File: src/rtl/pc_fetch_ctrl.sv
// Fetch-side controller: one outstanding instruction-memory request, a single
// held instruction for decode, and PC advance or redirect via the PC register.
module pc_fetch_ctrl #(
    parameter int               XLEN        = 32,
    parameter logic [XLEN-1:0]  RESET_PC    = '0,
    parameter int               INSTR_BYTES = 4
) (
    input  logic            clk,
    input  logic            rst,
    input  logic [XLEN-1:0] pc_result,
    output logic            pc_write,
    output logic [XLEN-1:0] pc_next,
    output logic            imem_req_valid,
    input  logic            imem_req_ready,
    output logic [XLEN-1:0] imem_req_addr,
    input  logic            imem_rsp_valid,
    input  logic [XLEN-1:0] imem_rsp_data,
    output logic            instr_valid,
    input  logic            instr_ready,
    output logic [XLEN-1:0] instr_data,
    output logic [XLEN-1:0] instr_pc,
    input  logic            redirect_valid,
    input  logic [XLEN-1:0] redirect_pc
);

    typedef enum logic [2:0] {BOOT, REQ, WAIT, DROP, HOLD} state_t;

    state_t          state_q, state_d;
    logic [XLEN-1:0] instr_data_q, instr_data_d;
    logic [XLEN-1:0] instr_pc_q, instr_pc_d;

    always_ff @(posedge clk) begin
        if (rst) begin
            state_q      <= BOOT;
            instr_data_q <= '0;
            instr_pc_q   <= '0;
        end else begin
            state_q      <= state_d;
            instr_data_q <= instr_data_d;
            instr_pc_q   <= instr_pc_d;
        end
    end

    always_comb begin
        state_d      = state_q;
        instr_data_d = instr_data_q;
        instr_pc_d   = instr_pc_q;
        case (state_q)
            BOOT: state_d = REQ;
            REQ: begin
                if (!redirect_valid && imem_req_ready) begin
                    state_d    = WAIT;
                    instr_pc_d = pc_result;
                end
            end
            WAIT: begin
                if (imem_rsp_valid && !redirect_valid) begin
                    state_d      = HOLD;
                    instr_data_d = imem_rsp_data;
                end else if (redirect_valid && !imem_rsp_valid) begin
                    state_d = DROP;
                end else if (redirect_valid && imem_rsp_valid) begin
                    state_d = REQ;
                end
            end
            // the single outstanding response is swallowed here
            DROP: if (imem_rsp_valid) state_d = REQ;
            HOLD: if (redirect_valid || instr_ready) state_d = REQ;
            default: state_d = BOOT;
        endcase
    end

    // strobes are held low while rst is asserted so nothing leaks before BOOT
    always_comb begin
        pc_write       = 1'b0;
        pc_next        = '0;
        imem_req_valid = 1'b0;
        instr_valid    = 1'b0;
        if (!rst) begin
            case (state_q)
                BOOT: begin
                    pc_write = 1'b1;
                    pc_next  = RESET_PC;
                end
                REQ: begin
                    imem_req_valid = !redirect_valid;
                    if (redirect_valid) begin
                        pc_write = 1'b1;
                        pc_next  = redirect_pc;
                    end
                end
                WAIT, DROP: begin
                    if (redirect_valid) begin
                        pc_write = 1'b1;
                        pc_next  = redirect_pc;
                    end
                end
                HOLD: begin
                    instr_valid = 1'b1;
                    if (redirect_valid) begin
                        pc_write = 1'b1;
                        pc_next  = redirect_pc;
                    end else if (instr_ready) begin
                        pc_write = 1'b1;
                        pc_next  = instr_pc_q + XLEN'(INSTR_BYTES);
                    end
                end
                default: ;
            endcase
        end
    end

    assign imem_req_addr = pc_result;
    assign instr_data    = instr_data_q;
    assign instr_pc      = instr_pc_q;

endmodule

File: config.mk
export PLATFORM = ihp-sg13g2
export DESIGN_NAME = pc_fetch_ctrl
export DESIGN_NICKNAME = d
export VERILOG_FILES = /design/src/rtl/pc_fetch_ctrl.sv
export SDC_FILE = /design/constraint.sdc
export NUM_CORES = 1
export LEC_CHECK = 0
export BUFFER_PORTS_ARGS = -buffer_cell sg13g2_buf_2
export CORE_UTILIZATION = 48
export CTS_CLUSTER_DIAMETER = 40
export CTS_CLUSTER_SIZE = 8
export DETAILED_ROUTE_END_ITERATION = 8
export PLACE_DENSITY = 0.85
export SETUP_SLACK_MARGIN = 0.15
export SLEW_MARGIN = 20
export SYNTH_ARGS = -nofsm -noshare
export SYNTH_HDL_FRONTEND = slang
export SYNTH_SLANG_ARGS = --single-unit
File: constraint.sdc
create_clock -name clk -period 1.38 [get_ports clk]
set_clock_uncertainty 0.05 [all_clocks]
set_input_delay 0.138 -clock clk [delete_from_list [all_inputs] [get_ports clk]]
set_output_delay 0.138 -clock clk [all_outputs]
set_load 0.05 [all_outputs]
Word-level counts from Yosys, hierarchy flattened:

Cells that the tools add are included.

* bits of input ports: 102
* output and inout port bits: 131
* bits in registers: 67

* reductions and logical operators: 12
* muxes and demuxes: 21
* equality and inequality tests: 8
* add/sub/neg operators: 1

Operator list (number)
* 32-bit 2-to-1 mux: 4
* 32-bit case mux with 2 select lines: 1
* 32-bit by 3-bit adder with 32-bit output, second input constant: 1
* 3-bit 2-to-1 mux: 6
* 3-bit case mux with 5 select lines: 1
* 1-bit 2-to-1 mux: 8
* 3-bit by 2-bit == test with 1-bit output, second input constant: 2
* 2-bit != test, second input constant: 3
* 1-bit logical AND: 4
* 4-bit != test, second input constant: 1
* 2-bit AND reduction: 2
* 4-bit AND reduction: 1
* 3-bit by 1-bit == test with 1-bit output, second input constant: 1
* 3-bit == test, second input constant: 1
* 3-bit zero test: 1
* 1-bit case mux with 3 select lines: 1
* 3-bit OR reduction: 1
* 1-bit zero test: 2
* 1-bit logical OR: 1

Longest topological paths before layout:

Gate-level depths: netlist of the first run.

* depth after elaboration: 5
* gate-level depth with buffers: 8

Worst setup path after synthesis of the first run:

No wires, ideal clock.

* kind: flip-flop to output port
* start point: reg instr_pc_q[2] (netlist: instr_pc[2])
* end point: out pc_next[25]
* stages on the path, launching flop included: 9
* arrival: 1611 ps
* setup slack: -419 ps
* cell sequence: dfrbpq_1 -> buf_8 -> nand4_1 -> buf_4 -> or4_1 -> buf_4 -> nor4_1 -> xnor2_1 -> o21ai_1

* cells in the longest elaborated chain, start to end: 5

RTL lines
* from (decl): line 30 `logic [XLEN-1:0] instr_pc_q, instr_pc_d;`
* from (signal assigned): line 40 `instr_pc_q <= instr_pc_d;`
* 32-bit by 3-bit adder with 32-bit output: line 105 `pc_next = instr_pc_q + XLEN'(INSTR_BYTES);`
* 32-bit 2-to-1 mux: line 103 `end else if (instr_ready) begin`
* 32-bit 2-to-1 mux: line 100 `if (redirect_valid) begin`
* 32-bit case mux with 2 select lines: line 80 `case (state_q)`
* 32-bit 2-to-1 mux: line 79 `if (!rst) begin`
* to (decl): line 12 `output logic [XLEN-1:0] pc_next,`

No other way between the ends.

Final worst setup path of the first run:

* start point: reg instr_pc_q[17] (netlist: instr_pc[17])
* end point: out pc_next[30]

Same word-level chain as after synthesis.

==> results.py, run 1 <==
metrics = {
    "cts": {
        "cts_made_buffers": 17,
        "h-tree-depth": 4,
        "clk_latency_ns": 0.33,
        "cts_tree": "done",
        "cts_buffer_depth": 2,
        "root_buffer": "buf_4",
        "clk_pin_slew_worst_paths_ns": 0.03,
        "clkSinkCount": 67,
    },
    "drt": {
        "final_antenna_net_count": 0,
        "wl_mm": 28.9,
        "wl_per_cell_um": 30.5,
        "route.metal4.wl_mm": 3.18,
        "num_vias": 5660,
        "drtPass1Iterations": 5,
        "wl_metal2_mm": 14.2,
        "drtIter0Drc": 614,
        "viasPerCell": 5.98,
        "drc": 0,
        "wl_metal3_mm": 11.5,
    },
    "power": {
        "comb_power_share_pct": 18.9,
        "p_sw_share_pct": 22.9,
        "p_per_area_nw_per_um2": 419,
        "seq_power_share_pct": 52.0,
        "ir_drop_uv": 10900,
        "p_clk_share_pct": 29.2,
        "power_switching_mw": 1.21,
        "p_int_mw": 4.06,
        "fin_total_pwr_mw": 5.26,
        "p_leak_nw": 284,
    },
    "finish": {
        "drive_above_1_share_pct": 39.1,
        "fin_cells": 946,
        "final_nets": 1035,
        "n_fill_cell": 490,
        "final_area_um2": 12600,
        "layout_commonest_cell": "buf_2",
        "final_cell_mix": "215 x buf_2, 158 x nand2_1, 67 x tiehi, 66 x dlygate4sd3_1, 62 x a21oi_1",
        "num_antenna_cells": 0,
        "areaGrowthSynthToFinish_pct": 70.8,
        "final_util_pct": 84.1,
    },
    "timing": {
        "rsz0062_at_grt": "yes",
        "drv_slew": 0,
        "period_share_pct": 134,
        "fin_crit_ns": 1.84,
        "slew_headroom_pct": 90.4,
        "setup_tns_ns": -9.60,
        "tightestPinTransition_ns": 0.240,
        "timing.hold.ws_ns": 0.0254,
        "setup_viol": 32,
        "drv_fanout": 1,
        "max_freq_mhz": 543,
        "worst_slack_ns": -0.463,
        "hold_violations": 0,
    },
    "yosys": {
        "syn_area_um2": 7350,
        "synth.largest_area_cell": "dfrbpq_1",
        "synth_area_leaders": "dfrbpq_1 45%, nand2_1 16%, a21oi_1 8.4%",
        "syn_avg_cell_area_um2": 14.1,
        "synth_cell_types": 31,
        "synth-seq-cells": 67,
        "yosysWarnings": 1,
        "synth_top_area_share_pct": 44.7,
        "ys_seq_area_share_pct": 44.7,
        "synthCells": 521,
        "synth_ff_type": "dfrbpq_1",
    },
    "run_status": {
        "outcome": "finished, violations left",
        "violations": "max-fanout violations, negative setup slack",
    },
    "floorplanning": {
        "io_pins": 233,
        "die_y_um": 159,
        "start_util_pct": 49.3,
        "coreArea_um2": 14900,
        "rows": 32,
        "tap_cells": 0,
        "dieArea_um2": 25200,
        "chipWidth_um": 159,
    },
    "worst_setup_path": {
        "end_kind": "primary output",
        "critPathArrivalTime_ns": 1.65,
        "critical_path_class": "register to primary output",
        "cp-start-kind": "register",
        "crit_fanout": 2,
        "critical_path_required_ns": 1.19,
    },
    "placed_design": {
        "place_congestion": 0.612,
        "dpl.cell_count": 823,
        "placed_area_um2": 10100,
        "dp_slack_ns": -0.0934,
        "dpl.hpwl_mm": 18.1,
        "numPortBuffers": 232,
    },
    "global_route": {
        "grt.overflow.total": 0,
        "track_usage_pct": 14.5,
        "grt_pass1_vias": 5235,
        "antenna_found_initial": 0,
        "grt_max_degree": 17,
        "grt_pass1_wl_mm": 41.0,
    },
    "run": {
        "drv_cap": 0,
    },
    "hold_path": {
        "min_path_type": "input pin to register",
    },
}
## power by group through the flow
stage / combinational [mW] / clock, mW / sequential (mW)
after global placement: 0.692 / 0 / 2.75
after CTS: 0.911 / 1.50 / 2.73
after global routing: 1.04 / 1.65 / 2.73
after floorplan: 0.368 / 0 / 2.83
final: 0.993 / 1.54 / 2.73
after detailed placement: 0.707 / 0 / 2.76
## state kept, by name, indices dropped and copies added, names as in the netlist
name        flops
instr_pc       32
state_q         3
instr_data     32
## path summary, 6_finish.rpt
check | start | to | slack, ns | depth (start not counted)
min | instr_ready | state_q[2] | 0.03 | 4
min reg2reg | instr_data[25] | instr_data[25] | 0.25 | 2
max reg2reg | state_q[1] | instr_pc[17] | 0.17 | 7
max | instr_pc[17] | pc_next[30] | -0.46 | 7
## worst max-delay path, stage by stage, from the launching register on
cell and delay [ns]:
dfrbpq_2 0.19, nand4_1 0.17, buf_1 0.11, nor4_2 0.18
nand4_1 0.18, xor2_1 0.15, o21ai_1 0.16, buf_4 0.18
## Yosys cell counts (7+ instances only)
library cell  instances
xor2_1               12
o21ai_1              27
buf_2                 7
nand2_1             163
xnor2_1              17
a21oi_1              68
buf_1                57
a22oi_1               9
dfrbpq_1             67
nor2_1               15
nand4_1              11
inv_1                13
nand3_1               7
## logic make-up (layout without fill, tap and decap cells)
| kind of cell | after synthesis | count (layout) | synth area share (%) |
|---|---|---|---|
| xor+xnor | 29 | 29 | 5.73 |
| buf+inv | 87 | 446 | 9.92 |
| flops | 67 | 67 | 44.7 |
| other cells | 1 | 67 | 0.0987 |
| compound gates | 107 | 107 | 13.6 |
| simple gates | 230 | 230 | 26.0 |
## metal layers
metal   global-route usage [%]  share of wire [%]
Metal2                    39.3                 49
Metal3                    19.7                 40
Metal4                    1.43                 11
Metal5                       0               0.10
## final cells by class
cell class / count / area (um^2) / share of cell area [%]
multi-input cells: 366 / 3500 / 27.9
flip-flops and latches: 67 / 3330 / 26.5
inverters: 13 / 76.2 / 0.607
tie cells: 67 / 486 / 3.87
clock inverters: 13 / 70.8 / 0.564
clock buffers: 19 / 406 / 3.24
repair buffers: 401 / 4680 / 37.3
## what timing repair did
action / CTS / global route
setup endpoints to repair: 43 / 91
endpoints found under the hold margin: 65 / 0
hold buffers: 66 / 0
pin swaps: 26 / 26
resized for setup: 90 / 37
setup buffers: 21 / 4
Power figures use the tool's default switching activity.
==> run 2, diff against run 1 <==
Settings changed: SETUP_SLACK_MARGIN 0.15 to 0.5.
==> run 2 against run 1 <==
  * The flow now stops in 5_1_grt
  * Synthesized area unchanged
  * Synthesized cell count unchanged
==> results.py, run 2 <==
metrics = {
    "run_status": {
        "outcome": "aborted with a tool error",
        "haltStage": "5_1_grt",
        "error": "[ERROR DPL-0038] Utilization greater than 100%, impossible to legalize",
    },
    "floorplanning": {
        "start_util_pct": 49.3,
        "chipWidth_um": 159,
        "rows": 32,
        "die_y_um": 159,
        "io_pins": 233,
    },
    "yosys": {
        "syn_avg_cell_area_um2": 14.1,
        "synth-seq-cells": 67,
        "synth_top_area_share_pct": 44.7,
        "synth_area_leaders": "dfrbpq_1 45%, nand2_1 16%, a21oi_1 8.4%",
        "syn_area_um2": 7350,
        "synth_cell_types": 31,
        "yosysMostFrequentCell": "nand2_1",
        "synth.cells.most_frequent": "163 x nand2_1, 68 x a21oi_1, 67 x dfrbpq_1",
        "synth.largest_area_cell": "dfrbpq_1",
        "yosysWarnings": 1,
        "synth_ff_type": "dfrbpq_1",
        "synthCells": 521,
        "ys_seq_area_share_pct": 44.7,
    },
    "timing": {
        "endpoint_type": "output port",
        "crit_endpoint": "pc_next[24]",
    },
    "placed_design": {
        "numPortBuffers": 232,
        "dpl.hpwl_mm": 18.0,
        "place_congestion": 0.618,
    },
    "cts": {
        "clkSinkCount": 67,
        "h-tree-depth": 4,
        "cts_made_buffers": 17,
        "root_buffer": "buf_4",
        "cts_buffer_depth": 2,
    },
    "global_route": {
        "grt_max_degree": 17,
    },
}
## run 2: cell counts after synthesis
Identical to the previous run, type by type.
## run 2: cells by family after synthesis
logic type	synth area share, %
buffers and inverters	9.92
xor gates and xnor gates	5.73
other	0.0987
and+or+nand+nor	26.0
AOI/OAI and AO/OA	13.6
DFF	44.7
## run 2: repair_timing
action / 4_1_cts
pin swaps: 37
setup endpoints to repair: 135
hold buffers: 66
setup buffers: 39
endpoints found under the hold margin: 65
gates resized for setup: 296
## run 2: stage by stage
step                hold WS [ns]  area [um^2]  cells  setup WS [ns]
global placement           0.236        10300    826        -0.0779
floorplan                  0.187         8550    587         -0.269
detailed placement         0.242        10300    826         -0.202
CTS                      0.00695        14300    963         -0.471
==> run 3, diff against run 2 <==
Settings changed: CORE_UTILIZATION 48 to 40, CTS_CLUSTER_DIAMETER 40 to unset, CTS_CLUSTER_SIZE 8 to unset, PLACE_DENSITY 0.85 to unset, PLACE_DENSITY_LB_ADDON set to 0.15, SETUP_SLACK_MARGIN 0.5 to unset.
==> run 3 against run 2 <==
  * The flow now finishes, with violations (max-fanout violations, negative setup slack)
==> results.py, run 3 (synthesis gave the netlist of run 1 again) <==
metrics = {
    "timing": {
        "tightestPinTransition_ns": 0.223,
        "setup_tns_ns": -7.71,
        "worst_slack_ns": -0.402,
        "period_share_pct": 129,
        "hold_violations": 0,
        "slew_headroom_pct": 91.1,
        "max_freq_mhz": 561,
        "fin_crit_ns": 1.78,
        "rsz0062_at_grt": "yes",
        "setup_viol": 32,
        "drv_slew": 0,
        "drv_fanout": 1,
    },
    "run": {
        "drv_cap": 0,
    },
    "power": {
        "p_int_mw": 4.00,
        "comb_power_share_pct": 17.5,
        "fin_total_pwr_mw": 5.11,
        "p_leak_nw": 443,
        "p_sw_share_pct": 21.7,
        "p_per_area_nw_per_um2": 416,
        "p_clk_share_pct": 29.2,
        "power_switching_mw": 1.11,
        "seq_power_share_pct": 53.3,
        "ir_drop_uv": 5100,
    },
    "drt": {
        "wl_mm": 22.8,
        "final_antenna_net_count": 0,
        "drtPass1Iterations": 4,
        "viasPerCell": 4.98,
        "wl_per_cell_um": 23.8,
        "route.metal4.wl_um": 524,
        "num_vias": 4766,
        "wl_metal2_mm": 12.6,
        "drc": 0,
        "drtIter0Drc": 314,
        "wl_metal3_mm": 9.71,
    },
    "floorplanning": {
        "chipWidth_um": 171,
        "rows": 35,
        "io_pins": 233,
        "die_y_um": 171,
        "tap_cells": 0,
        "coreArea_um2": 17800,
        "start_util_pct": 41.2,
        "dieArea_um2": 29100,
    },
    "worst_setup_path": {
        "crit_fanout": 8,
        "cpMostUsedCell": "buf_4",
        "cp-start-kind": "register",
        "critical_path_class": "register to primary output",
        "cpPeakStageDelay_ns": 0.19,
        "slowest_stage": "dfrbpq_2",
        "end_kind": "primary output",
        "cp_cell_sequence": "nand4_1 > buf_4 > or4_1 > buf_2 > buf_8 > nor4_2 > xnor2_1 > o21ai_1 > buf_4",
        "critical_path_required_ns": 1.19,
        "critPathArrivalTime_ns": 1.59,
    },
    "cts": {
        "clkSinkCount": 67,
        "cts_made_buffers": 17,
        "cts_tree": "done",
        "clk_pin_slew_worst_paths_ns": 0.03,
        "clk_latency_ns": 0.32,
        "root_buffer": "buf_4",
        "h-tree-depth": 4,
        "cts_buffer_depth": 2,
    },
    "finish": {
        "drive_above_1_share_pct": 35.4,
        "final_cell_mix": "217 x buf_2, 158 x nand2_1, 86 x buf_1, 68 x a21oi_1",
        "final_nets": 1046,
        "num_antenna_cells": 0,
        "areaGrowthSynthToFinish_pct": 67.2,
        "layout_commonest_cell": "buf_2",
        "final_area_um2": 12300,
        "final_util_pct": 68.9,
    },
    "global_route": {
        "grt_pass1_vias": 4906,
        "grt_pass1_wl_mm": 34.2,
        "grt_max_degree": 17,
        "antenna_found_initial": 0,
        "track_usage_pct": 10.4,
        "grt.overflow.total": 0,
    },
    "placed_design": {
        "placed_area_um2": 10100,
        "numPortBuffers": 232,
        "place_congestion": 0.570,
        "dp_slack_ns": -0.0780,
        "dpl.hpwl_mm": 17.4,
    },
    "hold_path": {
        "min_path_type": "input pin to register",
    },
    "run_status": {
        "outcome": "finished, violations left",
        "violations": "max-fanout violations, negative setup slack",
    },
}
[run 3: final timing paths]
path,startpoint,to,slack (ns),cells after the start
setup / recovery,instr_pc[2],pc_next[25],-0.40,9
hold reg to reg,instr_data[17],instr_data[17],0.25,2
setup reg to reg,state_q[0],instr_data[23],0.12,7
hold / removal,imem_rsp_valid,state_q[1],0.07,3
[run 3: per-layer routing]
| layer | global-route usage, % | share of wire (%) |
|---|---|---|
| Metal5 | 0 | 0 |
| Metal4 | 0.204 | 2.3 |
| Metal3 | 15.5 | 43 |
| Metal2 | 27.1 | 55 |
[run 3: cell type report]
class | count | area [um^2]
Timing Repair Buffer | 412 | 4480
Clock buffer | 19 | 406
Sequential cell | 67 | 3330
Tie cell | 67 | 486
Multi-Input combinational cell | 366 | 3450
Fill cell | 885 | 5550
Clock inverter | 13 | 70.8
Inverter | 13 | 70.8
[run 3: what timing repair did]
item,in CTS,in global routing
setup endpoints to repair,31,42
hold buffers,67,0
resized for setup,71,21
pin swaps,14,27
setup buffers,21,12
endpoints found under the hold margin,66,0
[run 3: worst max-delay path: cells and delay by family (launching register included)]
family | cells | cell delay [ns]
compound gates | 1 | 0.12
flops | 1 | 0.19
buf+inv | 4 | 0.44
xor+xnor | 1 | 0.10
simple gates | 3 | 0.42
[run 3: power groups by stage]
stage	sequential [mW]	clock [mW]	combinational (mW)
5_1_grt	2.73	1.62	0.953
3_3_place_gp	2.75	0	0.693
6_report	2.73	1.49	0.894
4_1_cts	2.73	1.53	0.855
3_5_place_dp	2.75	0	0.699
2_1_floorplan	2.83	0	0.366
[run 3: metrics by stage]
step,cells,hold slack [ns]
5_1_grt,957,0.0778
3_3_place_gp,838,0.237
3_5_place_dp,838,0.242
2_1_floorplan,587,0.194
6_report,957,0.0726
4_1_cts,958,0.0528
==> run 4, diff against run 3 <==
Settings changed: CORE_UTILIZATION 40 to 48.
==> run 4 against run 3 <==
  * The run still ends with max-fanout violations, negative setup slack unresolved
  * First-iteration DRC count up 7.6%
  * Global-route usage is 2.4 points higher
  * Critical endpoint unchanged
  * Cell count is 1.1% lower
  * Core utilization grew 13 points
  * Largest power group unchanged
  * Count of clock-buffer cells in the layout is the same
  * Die area shrank 13%
  * Wire length grew 9.4%
==> results.py, run 4 (synthesis gave the netlist of run 1 again) <==
metrics = {
    "run_status": {
        "outcome": "finished, violations left",
        "violations": "max-fanout violations, negative setup slack",
    },
    "drt": {
        "num_vias": 5052,
        "viasPerCell": 5.34,
        "drc": 0,
        "drtIter0Drc": 338,
        "wl_mm": 24.9,
        "final_antenna_net_count": 0,
        "wl_per_cell_um": 26.4,
        "drtPass1Iterations": 5,
    },
    "finish": {
        "num_antenna_cells": 0,
        "drive_above_1_share_pct": 35.9,
        "final_nets": 1035,
        "layout_commonest_cell": "buf_2",
        "multi_input_area_um2": 3450,
        "n_fill_cell": 589,
        "areaGrowthSynthToFinish_pct": 66.5,
        "final_area_um2": 12200,
        "register_area_um2": 3330,
        "final_util_pct": 82.0,
        "final_cell_mix": "217 x buf_2, 158 x nand2_1, 75 x buf_1, 68 x a21oi_1, 67 x tiehi",
    },
    "worst_setup_path": {
        "cp-start-kind": "register",
        "critical_path_class": "register to primary output",
        "crit_fanout": 8,
        "ff2ff_path_depth": 5,
        "r2r_end": "instr_data[11]",
        "rrSetupSlack_ns": 0.08,
        "end_kind": "primary output",
        "critical_path_required_ns": 1.19,
        "critPathArrivalTime_ns": 1.67,
        "r2r_start": "state_q[1]",
    },
    "timing": {
        "setup_viol": 28,
        "rsz0062_at_grt": "yes",
        "fin_crit_ns": 1.86,
        "max_freq_mhz": 538,
        "hold_violations": 0,
        "drv_slew": 0,
        "worst_slack_ns": -0.479,
        "period_share_pct": 135,
        "drv_fanout": 1,
        "tightestPinTransition_ns": 0.305,
        "slew_headroom_pct": 87.8,
    },
    "placed_design": {
        "place_congestion": 0.603,
        "placed_area_um2": 10100,
        "numPortBuffers": 232,
        "dpl.hpwl_mm": 17.1,
    },
    "power": {
        "p_per_area_nw_per_um2": 421,
        "p_leak_nw": 279,
        "ir_drop_uv": 8450,
    },
    "cts": {
        "clk_latency_ns": 0.32,
        "h-tree-depth": 4,
        "cts_buffer_depth": 2,
        "clkSinkCount": 67,
        "clk_pin_slew_worst_paths_ns": 0.03,
        "root_buffer": "buf_4",
        "cts_tree": "done",
        "cts_made_buffers": 17,
    },
    "floorplanning": {
        "die_y_um": 159,
        "dieArea_um2": 25200,
        "rows": 32,
        "chipWidth_um": 159,
        "tap_cells": 0,
        "io_pins": 233,
        "coreArea_um2": 14900,
        "start_util_pct": 49.3,
    },
    "global_route": {
        "track_usage_pct": 12.8,
        "antenna_found_initial": 0,
        "grt_pass1_wl_mm": 37.0,
        "grt.overflow.total": 0,
        "grt_pass1_vias": 5014,
        "grt_max_degree": 17,
    },
    "hold_path": {
        "worstHoldEndpoint": "state_q[2]",
        "hold_depth": 4,
        "min_path_type": "input pin to register",
        "hold_start": "instr_ready",
    },
    "run": {
        "drv_cap": 0,
    },
}
[run 4: changes by cell type in the layout (fill, tap and decap cells not counted)]
cell / delta
dfrbpq_1: -1
nor2_2: -1
nor3_1: -1
nor2_1: +1
buf_8: +6
dlygate4sd3_1: -1
nand2b_1: +1
buf_16: -1
buf_1: -11
dfrbpq_2: +1
buf_4: -4
nand2b_2: -1
nor3_2: +1
[run 4: repair_timing]
item,CTS,global route
endpoints found under the setup margin,31,33
gates resized for setup,67,15
endpoints found under the hold margin,65,0
pin swaps,14,19
setup buffers,11,10
hold buffers,66,0
[run 4: layout make-up]
type                    count  area share (%)
tie cells                  67            3.97
clock buffers              19            3.32
repair buffers            401            36.1
clock inverters            13           0.578
multi-input cells         366            28.2
inverters                  13           0.578
flip-flops and latches     67            27.2
[run 4: worst max-delay path by stage]
stage / startpoint / to / slack [ns] / depth (start not counted)
2_1_floorplan: instr_pc[2] / pc_next[28] / -0.27 / 8
3_3_place_gp: instr_pc[17] / pc_next[25] / -0.10 / 7
3_5_place_dp: instr_pc[18] / pc_next[20] / -0.13 / 7
4_1_cts: instr_pc[5] / pc_next[24] / -0.45 / 8
5_1_grt: instr_pc[2] / pc_next[25] / -0.61 / 8
6_report: instr_pc[2] / pc_next[25] / -0.48 / 8
[run 4: report_power, final]
part / internal (mW) / switching (mW) / total, mW
registers: 2.70 / 0.0264 / 2.73
clock network: 0.917 / 0.604 / 1.52
logic: 0.379 / 0.517 / 0.896
[run 4: layer usage]
metal	vias to the layer above	track usage [%]	wire length, um
Metal1	2514	-	-
Metal2	2390	34.3	13700
Metal3	148	18.5	10300
Metal4	0	0.588	924
Metal5	-	0	0
[run 4: worst max-delay path, stage by stage (launching register included)]
cell and delay [ns]:
dfrbpq_2 0.19, nand4_1 0.13, buf_2 0.12, or4_1 0.23, buf_8 0.12, nor4_2 0.15, xnor2_1 0.12, o21ai_1 0.11
buf_4 0.16
[run 4: stage by stage]
stage	setup slack, ns	cells	TNS (ns)	power (mW)	hold WS, ns
after floorplan	-0.269	587	-4.16	3.19	0.194
final	-0.479	946	-9.96	5.15	0.0197
after global placement	-0.104	828	-0.987	3.45	0.236
after CTS	-0.453	936	-8.93	5.14	0.00604
after detailed placement	-0.128	828	-1.05	3.46	0.243
after global routing	-0.610	946	-13.49	5.30	0.0124
